`src/rtl/magia_tile_stdio_responder.sv`:
```
// Memory-mapped stdio/EOC responder for a tile: buffers stdout bytes in a FIFO,
// latches the error count and exit code, and answers OBI-style requests.
module magia_tile_stdio_responder #(
    parameter int unsigned FIFO_DEPTH = 8,
    parameter int unsigned ADDR_WIDTH = 32
) (
    input  logic                  clk_i,
    input  logic                  rst_ni,
    input  logic                  req_i,
    output logic                  gnt_o,
    input  logic [ADDR_WIDTH-1:0] addr_i,
    input  logic                  we_i,
    input  logic [3:0]            be_i,
    input  logic [31:0]           wdata_i,
    output logic                  rvalid_o,
    output logic [31:0]           rdata_o,
    output logic                  err_o,
    output logic                  char_valid_o,
    input  logic                  char_ready_i,
    output logic [7:0]            char_data_o,
    output logic                  errors_valid_o,
    output logic [7:0]            errors_o,
    output logic                  eoc_o,
    output logic [30:0]           exit_code_o
);

    localparam int unsigned PW = $clog2(FIFO_DEPTH);
    localparam int unsigned CW = PW + 1;

    typedef enum logic [1:0] {
        REG_STDERR = 2'd0,
        REG_STDOUT = 2'd1,
        REG_EOC    = 2'd2,
        REG_STATUS = 2'd3
    } reg_e;

    logic [7:0]    fifo_mem_r [FIFO_DEPTH];
    logic [PW-1:0] wr_ptr_r;
    logic [PW-1:0] rd_ptr_r;
    logic [CW-1:0] count_r;
    logic          rvalid_r;
    logic          err_r;
    logic [31:0]   rdata_r;
    logic          errors_valid_r;
    logic [7:0]    errors_r;
    logic          eoc_r;
    logic [30:0]   exit_code_r;

    reg_e          reg_idx_s;
    logic          be_ok_s;
    logic          full_s;
    logic          empty_s;
    logic          gnt_s;
    logic          push_s;
    logic          pop_s;
    logic          wr_ok_s;
    logic          resp_err_s;
    logic [31:0]   rd_data_s;
    logic          unused_addr_s;

    assign unused_addr_s = ^{addr_i[ADDR_WIDTH-1:4], addr_i[1:0]};
    assign reg_idx_s     = reg_e'(addr_i[3:2]);
    assign be_ok_s       = (be_i == 4'hF);
    assign full_s        = (count_r == CW'(FIFO_DEPTH));
    assign empty_s       = (count_r == {CW{1'b0}});

    // Grant depends only on registered FIFO state, never on char_ready_i.
    assign gnt_s   = req_i && !(we_i && (reg_idx_s == REG_STDOUT) && full_s);
    assign wr_ok_s = gnt_s && we_i && be_ok_s;
    assign push_s  = wr_ok_s && (reg_idx_s == REG_STDOUT) &&
                     (wdata_i[31:8] == 24'h0) && (wdata_i[7:0] != 8'h00);
    assign pop_s   = !empty_s && char_ready_i;

    // Error decode for the granted access.
    always_comb begin
        resp_err_s = 1'b0;
        if (!be_ok_s) begin
            resp_err_s = 1'b1;
        end else if (we_i && (reg_idx_s == REG_STATUS)) begin
            resp_err_s = 1'b1;
        end else begin
            resp_err_s = 1'b0;
        end
    end

    // Read-data multiplexer over the four word registers.
    always_comb begin
        rd_data_s = 32'h0;
        case (reg_idx_s)
            REG_STDERR: rd_data_s = {24'h0, errors_r};
            REG_STDOUT: rd_data_s = {{(32-CW){1'b0}}, count_r};
            REG_EOC:    rd_data_s = {eoc_r, exit_code_r};
            REG_STATUS: rd_data_s = {29'h0, full_s, empty_s, eoc_r};
            default:    rd_data_s = 32'h0;
        endcase
    end

    // Single-cycle registered response for every grant.
    always_ff @(posedge clk_i or negedge rst_ni) begin
        if (!rst_ni) begin
            rvalid_r <= 1'b0;
            err_r    <= 1'b0;
            rdata_r  <= 32'h0;
        end else begin
            rvalid_r <= gnt_s;
            err_r    <= gnt_s && resp_err_s;
            rdata_r  <= (gnt_s && !we_i && !resp_err_s) ? rd_data_s : 32'h0;
        end
    end

    // Sideband latches: last error count wins, first exit code sticks.
    always_ff @(posedge clk_i or negedge rst_ni) begin
        if (!rst_ni) begin
            errors_valid_r <= 1'b0;
            errors_r       <= 8'h00;
            eoc_r          <= 1'b0;
            exit_code_r    <= 31'h0;
        end else begin
            if (wr_ok_s && (reg_idx_s == REG_STDERR)) begin
                errors_valid_r <= 1'b1;
                errors_r       <= wdata_i[7:0];
            end
            if (wr_ok_s && (reg_idx_s == REG_EOC) && wdata_i[31] && !eoc_r) begin
                eoc_r       <= 1'b1;
                exit_code_r <= wdata_i[30:0];
            end
        end
    end

    // Stdout circular buffer; pointers wrap naturally at the power-of-two depth.
    always_ff @(posedge clk_i or negedge rst_ni) begin
        if (!rst_ni) begin
            wr_ptr_r <= {PW{1'b0}};
            rd_ptr_r <= {PW{1'b0}};
            count_r  <= {CW{1'b0}};
            for (int i = 0; i < FIFO_DEPTH; i++) begin
                fifo_mem_r[i] <= 8'h00;
            end
        end else begin
            if (push_s) begin
                fifo_mem_r[wr_ptr_r] <= wdata_i[7:0];
                wr_ptr_r             <= wr_ptr_r + PW'(1);
            end
            if (pop_s) begin
                rd_ptr_r <= rd_ptr_r + PW'(1);
            end
            if (push_s && !pop_s) begin
                count_r <= count_r + CW'(1);
            end else if (pop_s && !push_s) begin
                count_r <= count_r - CW'(1);
            end
        end
    end

    assign gnt_o          = gnt_s;
    assign rvalid_o       = rvalid_r;
    assign err_o          = err_r;
    assign rdata_o        = rdata_r;
    assign char_valid_o   = !empty_s;
    assign char_data_o    = fifo_mem_r[rd_ptr_r];
    assign errors_valid_o = errors_valid_r;
    assign errors_o       = errors_r;
    assign eoc_o          = eoc_r;
    assign exit_code_o    = exit_code_r;

endmodule

```
`config.mk`:
```
export PLATFORM = asap7
export DESIGN_NAME = magia_tile_stdio_responder
export DESIGN_NICKNAME = d
export VERILOG_FILES = /design/src/rtl/magia_tile_stdio_responder.sv
export SDC_FILE = /design/constraint.sdc
export NUM_CORES = 1
export LEC_CHECK = 0
export ABC_CLOCK_PERIOD_IN_PS = 880
export BUFFER_PORTS_ARGS = -buffer_cell BUFx2_ASAP7_75t_R
export CAP_MARGIN = 20
export CORE_UTILIZATION = 40
export CORNER = WC
export CTS_CLUSTER_DIAMETER = 10
export DETAILED_ROUTE_END_ITERATION = 8
export HOLD_SLACK_MARGIN = 12.0
export PLACE_DENSITY = 0.6
export SLEW_MARGIN = 20
export SYNTH_ARGS = -nofsm -noshare
export SYNTH_HDL_FRONTEND = slang
export SYNTH_SLANG_ARGS = --single-unit
```
`constraint.sdc`:
```
# times in ps, capacitances in fF
create_clock -name clk_i -period 880 [get_ports clk_i]
set_input_delay 44 -clock clk_i [delete_from_list [all_inputs] [get_ports clk_i]]
set_output_delay 44 -clock clk_i [all_outputs]
set_load 3 [all_outputs]
```
# [After elaboration in Yosys (flattened, before gate mapping)]
# Index checks and enable logic that the tools add are counted.
[op_classes] addsub=4 n_lt_le_gt_ge=3 eq_ne=5 muxes=12 n_bitwise=2 reduce_logical=32
[ops] cell="$pmux 32 s4" count=1
[ops] cell="$bwmux 64" count=1
[ops] cell="$mux 32" count=1
[ops] cell="$bmux 8 s3" count=1
[ops] cell="$demux 8 s3" count=1
[ops] cell="$logic_not 24->1" count=1
[ops] cell="$mux 8" count=3
[ops] cell="$logic_and 1x1->1" count=20
[ops] cell="$eq 4x4->1 const B" count=2
[ops] cell="$ge 4x4->1 const B" count=2
[ops] cell="$mux 4" count=2
[ops] cell="$not 3->4" count=2
[ops] cell="$reduce_bool 8->1" count=1
[ops] cell="$logic_not 1->1" count=7
[ops] cell="$add 3x1->3 const B" count=2
[ops] cell="$add 4x1->4 const B" count=1
[ops] cell="$eq 2x2->1 const B" count=2
[ops] cell="$logic_not 4->1" count=1
[ops] cell="$lt 4x1->1 const B" count=1
[ops] cell="$sub 4x1->4 const B" count=1
[ops] cell="$eq 2x1->1 const B" count=1
[ops] cell="$logic_not 2->1" count=1
[ops] cell="$mux 1" count=2
[ops] cell="$reduce_bool 2->1" count=1
[totals] ff_bits=149 in_bits=73 out_inout_bits=85 wordCells=76

# [Logic depth before layout (Yosys ltp)]
# Gate-level depths: netlist of run 1.
[depth] word_depth=14 ltp_mapped=10 mapped_depth_nobuf=8

# [Worst setup path before layout of run 1]
# No wires, ideal clock.
[synth_path] kind="reg2reg" start="register count_r[1]" end="register count_r[2]" setup_time_ps=34.5 arrival_ps=533.4 t_required_ps=845.5 slack_ps=312.1 path_stages_with_launch=11 path_buffers=2 period_less_slack_ps=567.9 cell_sequence="DFFASRHQNx1 > NAND3x1 > OR4x1 > AND3x1 > BUFx3 > AND3x1 > BUFx3 > FAx1 > AND4x1 > AO21x1 > XNOR2x2"
[synth_via] elab_chain_len=12 elab_cells_between_ends=21 classes_between="add/sub (2); eq/ne (1); mux (2); reduce/logical (16)"
[synth_lines] item="from (decl)" line_no="40" text="logic [CW-1:0] count_r;"
[synth_lines] item="from (signal assigned)" line_no="135" text="count_r <= {CW{1'b0}};"
[synth_lines] item="from (signal assigned)" line_no="148" text="count_r <= count_r + CW'(1);"
[synth_lines] item="from (signal assigned)" line_no="150" text="count_r <= count_r - CW'(1);"
[synth_lines] item="$eq 4x4->1" line_no="64" text="assign full_s = (count_r == CW'(FIFO_DEPTH));"
[synth_lines] item="$logic_and 1x1->1" line_no="68" text="assign gnt_s = req_i && !(we_i && (reg_idx_s == REG_STDOUT) && full_s);"
[synth_lines] item="$logic_not 1->1" line_no="68"
[synth_lines] item="$logic_and 1x1->1" line_no="68"
[synth_lines] item="$logic_and 1x1->1 (2 in a row)" line_no="69" text="assign wr_ok_s = gnt_s && we_i && be_ok_s;"
[synth_lines] item="$logic_and 1x1->1 (2 in a row)" line_no="70" text="assign push_s = wr_ok_s && (reg_idx_s == REG_STDOUT) &&"
[synth_lines] item="$logic_and 1x1->1" line_no="71" text="(wdata_i[31:8] == 24'h0) && (wdata_i[7:0] != 8'h00);"
[synth_lines] item="$logic_not 1->1" line_no="149" text="end else if (pop_s && !push_s) begin"
[synth_lines] item="$logic_and 1x1->1" line_no="149"
[synth_lines] item="$reduce_bool 2->1 (no source line)"
# Several ways; a longest one is shown, not always the timed one. The select of a mux whose other input is x is not followed.
# A chain may end at the register's enable or synchronous reset.

# [Worst setup path in the final report of run 1]
# Same ends and word-level chain as after synthesis.

==> results by group, run 1 <==
Global route
  – Largest net degree at the start of global routing: 86
  – Vias in the first global route: 7,093
  – First-pass GRT wire length: 3.81 mm
  – M2 GRT Util: 22.3%
  – M3 Use GR: between 15 and 20%
  – Grt total ovfl: 0
  – Busiest grt layer: M2
  – Tot GR Track Use: a little under 9%
  – Grt M4 use: 2.50%

Logic synthesis
  – Largest family of logic cells by synthesized area: simple AND/OR/NAND/NOR gates
  – XOR/XNOR Fraction of Synth Area: 1.20%
  – Area fraction in compound gates after synthesis: ~16%
  – Syn Std Cell Area: 107 µm²
  – Simple-gate portion of the synthesized area: between 20% and 30%
  – Gate Count Post-Synth: 734
  – Synth Register Bits: 149
  – Ys Warns: 1
  – Register area share after synthesis: 52.7%
  – Post-Syn Area per Cell: 0.146 µm²
  – Netlist cell types: 36
  – Adder-cell share of the synthesized area: 0.190%

Critical path
  – R2r worst-path depth: 8
  – Worst Setup Start Kind: flop
  – CP startpoint: count_r[1]$_DFFE_PN0P_
  – Crit path arrival time: about 730 ps
  – Worst Path Required: 977 ps
  – Crit path max fanout: 13
  – Reg-to-Reg Start: count_r[1]$_DFFE_PN0P_
  – Kind of end point of the critical path: flop
  – Crit Path Class: flop to flop

Floorplanning
  – I/O Pins: 158
  – Core ar.: 264 µm²
  – Die height: 18.4 µm
  – Full die area: 337 µm²
  – Rows: 60
  – Die X: 18.4 µm
  – Initial Utilization: slightly above 40%

Hold path
  – HP Start: wdata_i[5]
  – HP Class: primary input to flop
  – Hold Path Stages: 4

Detailed routing
  – Vias per cell: roughly 6.4
  – Drt first pass iters: 4
  – Routed via count: 7,697
  – Routed wire per std cell: 2.04 µm
  – Initial drt markers: 161
  – Aggregate routed wire length: 2.46 mm
  – Final ANT Viol Nets: 0
  – Number of remaining DRC errors: 0

Pwr
  – PnR Total Power: 404 µW
  – Worst vdd ir: approximately 1.4 mV
  – PD cells: 3010 nW/µm²
  – P_leak: 1410 nW

Job
  – Max-cap violations: 0

Outcome
  – Status: complete, no violations

Place
  – Placed insts: 1,083
  – I/O Buffers: roughly 130
  – Placer congestion estimate: approximately 0.54
  – DPL Wire Length: 1.62 mm

STA
  – Slew Viols, Final: 0
  – Fmax: roughly 1600 MHz
  – Tmin final: 630 ps
  – Final setup fails: 0
  – Worst relative slew slack: 28.4%
  – Sum Neg Setup Slack: 0 ps
  – Worst Skew: 8.85 ps
  – Final hold vios: 0
  – RSZ-0062 raised after global routing: false
  – Actual slew at the worst max-slew pin: 229 ps
  – Final worst path period share: 71.6%

Final layout
  – Fillers: 1,421
  – Fraction of layout cells with a size suffix above 1: 35.6%
  – Footprint of the multi-input gates: 41.2 µm²
  – Nets: 1,144
  – Reg area: 56.5 µm²
  – Antenna diode count: 0
  – Layout Cells excl Fill: 1,203
  – P&R area growth vs syn: 25.5%

CTS
  – Cts hold-fix bufs: 82
  – Clock Tree Buf Depth: 2
  – TritonCTS Sinks: 149
  – CTS root buf: BUFx4
  – CTS Buf Count: 17
  – H-tree levels: 4
  – Clock Latency Late Sink: 124 ps
  – Clock Pin Slew Worst Setup and Hold Paths: 24 ps
  – CTS tree: built
  – Number of setup buffers added after CTS: 0
-- final timing paths --
| check | endpoint | slack (ps) |
|---|---|---|
| setup / recovery | count_r[2]$_DFFE_PN0P_ | 250 |
| hold / removal | errors_o[5]$_DFFE_PN0P_ | 16 |
| setup reg to reg | count_r[2]$_DFFE_PN0P_ | 250 |
| hold reg to reg | rdata_o[9]$_DFF_PN0_ | 91 |
| max in group asynchronous | fifo_mem_r[23]$_DFFE_PN0P_ | 754 |
| min in group asynchronous | rdata_o[28]$_DFF_PN0_ | 34 |
-- power breakdown --
group | internal [mW] | leakage, nW | switching, mW
Clock | 0.0750 | 96.1 | 0.0660
Sequential | 0.124 | 365 | 0.00734
Combinational | 0.0611 | 947 | 0.0686
Total | 0.261 | 1410 | 0.142
-- cell type report --
cell class	instances	share of cell area [%]
Clock buffer	19	2.77
Clock inverter	13	1.05
Inverter	114	3.73
Multi-Input combinational cell	418	30.7
Sequential cell	149	42.0
Tap cell	120	2.60
Tie cell	149	4.85
Timing Repair Buffer	221	12.3
-- cells in the final DEF, fill, tap and decap left out, drive strengths merged --
master / instances
FA: 1
AO21: 101
AND2: 40
AOI211: 1
OR3: 12
OA21: 25
OR5: 4
NOR2: 63
NAND2: 39
OR2: 17
INV: 126
OA211: 31
AND5: 8
AND3: 33
BUF: 240
NOR3: 1
AO222: 1
AOI21: 1
OA22: 1
XOR2: 1
XNOR2: 7
DFFASRHQN: 149
AND4: 3
OAI21: 10
CKINVDC: 1
TIEHI: 149
AO221: 1
NAND3: 3
OR4: 14
-- critical path: stages (launching register included) --
cell	delay [ps]
DFFASRHQNx1	130
NAND3x1	59
OR4x1	56
AND3x1	114
AND3x1	83
FAx1	45
AND4x1	36
AO21x1	35
XNOR2x2	43
-- cell usage after synthesis, drive strengths merged --
library cell    n  area share, %
AND3           33            2.8
NAND2          39            3.2
XOR2            1           0.15
FA              1           0.19
INV           114            4.7
NOR2           63            5.1
OR2            17            1.4
AND5            8            1.9
AO21          101            8.2
XNOR2           7            1.0
OA22            1           0.14
OR3            12           0.98
NOR3            1           0.15
OR4            14            1.3
AND2           40            3.3
OAI21          10            1.1
AND4            3           0.29
AOI211          1           0.16
AO222           1           0.16
BUF            52            4.1
OA21           25            2.4
OA211          31            3.4
AOI21           1           0.11
AO221           1           0.14
DFFASRHQN     149             53
NAND3           3           0.45
OR5             4           0.44
TIEHI           1          0.041
-- stage by stage --
stage	area (µm²)	utilization, %	hold WS, ps	setup slack (ps)
after floorplan	114	-	15.8	312
after global placement	123	46.4	86.6	252
after detailed placement	123	46.4	85.9	244
after CTS	134	50.6	12.9	242
after global routing	134	50.9	12.5	233
final	134	50.9	16.2	250
-- cell families (layout without fill, tap and decap cells) --
family / Yosys count / count (layout)
simple gates: 237 / 237
compound gates: 172 / 172
buf+inv: 166 / 367
flops: 149 / 149
xor+xnor: 8 / 8
fa+ha+maj: 1 / 1
other cells: 1 / 149
-- registers in the layout (all words and copies together) (netlist names), 3 cells and up --
name and cells:
rdata_o 32, exit_code_o 31, count_r 4, rd_ptr_r 3, fifo_mem_r 64, errors_o 8, wr_ptr_r 3
-- routing by layer --
layer / vias up / wire [µm]
M7: - / 0
M2: 4296 / 1030
M3: 416 / 1150
M4: 89 / 195
M6: 0 / 0
M5: 0 / 84
M1: 2896 / -
(Power assumes the default switching activity.)
==> inputs of run 2 (changes only) <==
--- a/config.mk
+++ b/config.mk
@@ -5,7 +5,7 @@
 export SDC_FILE = /design/constraint.sdc
 export NUM_CORES = 1
 export LEC_CHECK = 0
-export ABC_CLOCK_PERIOD_IN_PS = 880
+export ABC_CLOCK_PERIOD_IN_PS = 510
 export BUFFER_PORTS_ARGS = -buffer_cell BUFx2_ASAP7_75t_R
 export CAP_MARGIN = 20
 export CORE_UTILIZATION = 40
@@ -13,7 +13,7 @@
 export CTS_CLUSTER_DIAMETER = 10
 export DETAILED_ROUTE_END_ITERATION = 8
 export HOLD_SLACK_MARGIN = 12.0
-export PLACE_DENSITY = 0.6
+export PLACE_DENSITY = 0.62
 export SLEW_MARGIN = 20
 export SYNTH_ARGS = -nofsm -noshare
 export SYNTH_HDL_FRONTEND = slang
==> constraint.sdc (replaced) <==
# times in ps, capacitances in fF
create_clock -name clk_i -period 510 [get_ports clk_i]
set_input_delay 25.5 -clock clk_i [delete_from_list [all_inputs] [get_ports clk_i]]
set_output_delay 25.5 -clock clk_i [all_outputs]
set_load 3 [all_outputs]
==> run 2 against run 1 <==
- critical path depth decreased by 1
- setup slack got worse by 240 ps
- die area unchanged
- utilization increased by 1.6 points
- combinational power increased by 99%
- sequential power increased by 70%
- design area increased by 3.1%
- sequential cell count unchanged
- clock power increased by 67%
- clock-buffer cell count decreased by 1
- worst hold slack improved by 1.3 ps
- non-clock buffer count increased by 44
- critical path type is now flop to output port
==> results by group, run 2 (synthesized netlist as in run 1, its figures left out) <==
STA
  – Worst Skew: 8.34 ps
  – Slew Viols, Final: 0
  – Actual slew at the worst max-slew pin: about 210 ps
  – Final worst path period share: 97.6%
  – RSZ-0062 raised after global routing: true
  – Tmin final: about 500 ps
  – Worst relative slew slack: 34.2%
  – Fmax: 2010 MHz
  – Final hold vios: 0
  – WHS: 17.5 ps
  – Final setup fails: 0

Detailed routing
  – Routed via count: 7,995
  – Aggregate routed wire length: 2.49 mm
  – Routed wire per std cell: approximately 2 µm
  – Final ANT Viol Nets: 0
  – Drt first pass iters: 4
  – Initial drt markers: 147
  – Vias per cell: 6.42
  – Number of remaining DRC errors: 0

Floorplanning
  – Rows: 60
  – Core ar.: 264 µm²
  – Full die area: 337 µm²
  – Die X: 18.4 µm
  – Die height: 18.4 µm
  – I/O Pins: 158
  – Initial Utilization: between 40% and 50%

Pwr
  – Switching share of power: a little over a third
  – Pint: approximately 470 µW
  – PD cells: between 5000 and 6000 nW/µm²
  – Worst vdd ir: ~3.0 mV
  – Seq pwr share: 31.1%
  – Switching pwr: 253 µW
  – Clock network power share: 32.6%
  – PnR Total Power: a little over 700 µW
  – Logic gate share of total power: a little over a third
  – P_leak: 1500 nW

Final layout
  – P&R area growth vs syn: 29.4%
  – Max reg flops: 64
  – Antenna diode count: 0
  – Largest Register: fifo_mem_r
  – Fillers: 1,435
  – Final Util: 52.5%
  – Most frequent cells in the layout: BUFx2, DFFASRHQNx1, TIEHIx1
  – Fraction of layout cells with a size suffix above 1: 38.4%
  – Footprint of the multi-input gates: 41.4 µm²
  – Reg area: 56.5 µm²
  – Post-route cell area: 139 µm²
  – Nets: 1,188
  – Most common cell after layout, fill and taps aside: BUFx2

CTS
  – CTS tree: built
  – Clock Latency Late Sink: 124 ps
  – Clock Pin Slew Worst Setup and Hold Paths: between 20 and 30 ps
  – CTS root buf: BUFx4
  – TritonCTS Sinks: approximately 150
  – Clock Tree Buf Depth: 2
  – H-tree levels: 4
  – CTS Buf Count: 17

Place
  – DPL Wire Length: around 1.7 mm
  – Placer congestion estimate: 0.546
  – DP Area: 125 µm²
  – I/O Buffers: around 130

Critical path
  – Crit path max fanout: 10
  – Crit path arrival time: 472 ps
  – Worst Setup Start Kind: flop
  – Crit Path Class: flop to output port
  – Kind of end point of the critical path: output port
  – Worst Path Required: 485 ps

Global route
  – Grt total ovfl: 0
  – First-pass GRT wire length: 3.73 mm
  – Largest net degree at the start of global routing: 78
  – Tot GR Track Use: 8.70%
  – Vias in the first global route: just over 7,000

Hold path
  – HP Class: primary input to flop

Job
  – Max-cap violations: 0

Outcome
  – Status: complete, no violations
run 2: changes by cell type in the layout (fill, tap and decap cells not counted), moves of 2 or more:
cell     previous run  this run
BUFx2             214       246
BUFx3               1         6
INVx4               1         6
BUFx12f             0         3
BUFx6f              4         7
INVx3               5         2
BUFx8               3         1
INVx1             112       110
run 2: power groups by stage:
stage	Sequential, mW	Combinational [mW]	Clock (mW)
2_1_floorplan	0.228	0.171	0
3_3_place_gp	0.228	0.220	0
3_5_place_dp	0.228	0.220	0
4_1_cts	0.224	0.231	0.237
5_1_grt	0.225	0.273	0.246
6_report	0.224	0.261	0.235
run 2: area by class of cell:
cell class	count	area share, %
clock buffer	18	2.48
clock inverter	13	1.05
inverter	114	3.65
multi-input combinational	418	29.8
sequential	149	40.7
tap	120	2.52
tie	149	4.70
timing repair buffer	265	15.0
run 2: layer usage:
metal | share of wire (%) | GRT usage [%] | up-vias | routed length, µm
M1 | - | - | 2983 | -
M2 | 39 | 20.4 | 4478 | 976
M3 | 48 | 17.3 | 431 | 1210
M4 | 8.6 | 2.68 | 103 | 213
M5 | 3.7 | 2.58 | 0 | 92
M6 | 0 | 0 | 0 | 0
M7 | 0 | 0 | - | 0
run 2: what timing repair did:
item                       CTS  global route
setup endpoints to repair    8             8
gates cloned                 0             5
pin swaps                    0             1
hold endpoints to repair   181             6
hold buffers                97             6
setup buffers                0             2
run 2: worst paths after layout:
kind / from / end / slack (ps) / cells after the start
min in group asynchronous: rst_ni / exit_code_o[8]$_DFFE_PN0P_ / 25 / 6
max reg2reg: count_r[1]$_DFFE_PN0P_ / fifo_mem_r[51]$_DFFE_PN0P_ / 25 / 7
min reg2reg: exit_code_o[17]$_DFFE_PN0P_ / rdata_o[17]$_DFF_PN0_ / 91 / 2
min: wdata_i[6] / fifo_mem_r[38]$_DFFE_PN0P_ / 18 / 4
max: rd_ptr_r[0]$_DFFE_PN0P_ / char_data_o[4] / 12 / 7
max in group asynchronous: rst_ni / rdata_o[9]$_DFF_PN0_ / 382 / 7
run 2: worst max-delay path: stages, from the launching register on:
cell,delay (ps)
DFFASRHQNx1,89
BUFx6f,39
BUFx6f,37
NAND2x1,15
OA211x2,53
OR3x1,47
OA21x2,29
BUFx2,38
run 2: per-stage QoR:
step	setup slack, ps	instances	setup TNS (ps)
2_1_floorplan	-39.7	882	-39.7
3_3_place_gp	24.6	1105	0
3_5_place_dp	21.6	1105	0
4_1_cts	2.52	1233	0
5_1_grt	-6.63	1246	-30.2
6_report	12.4	1246	0
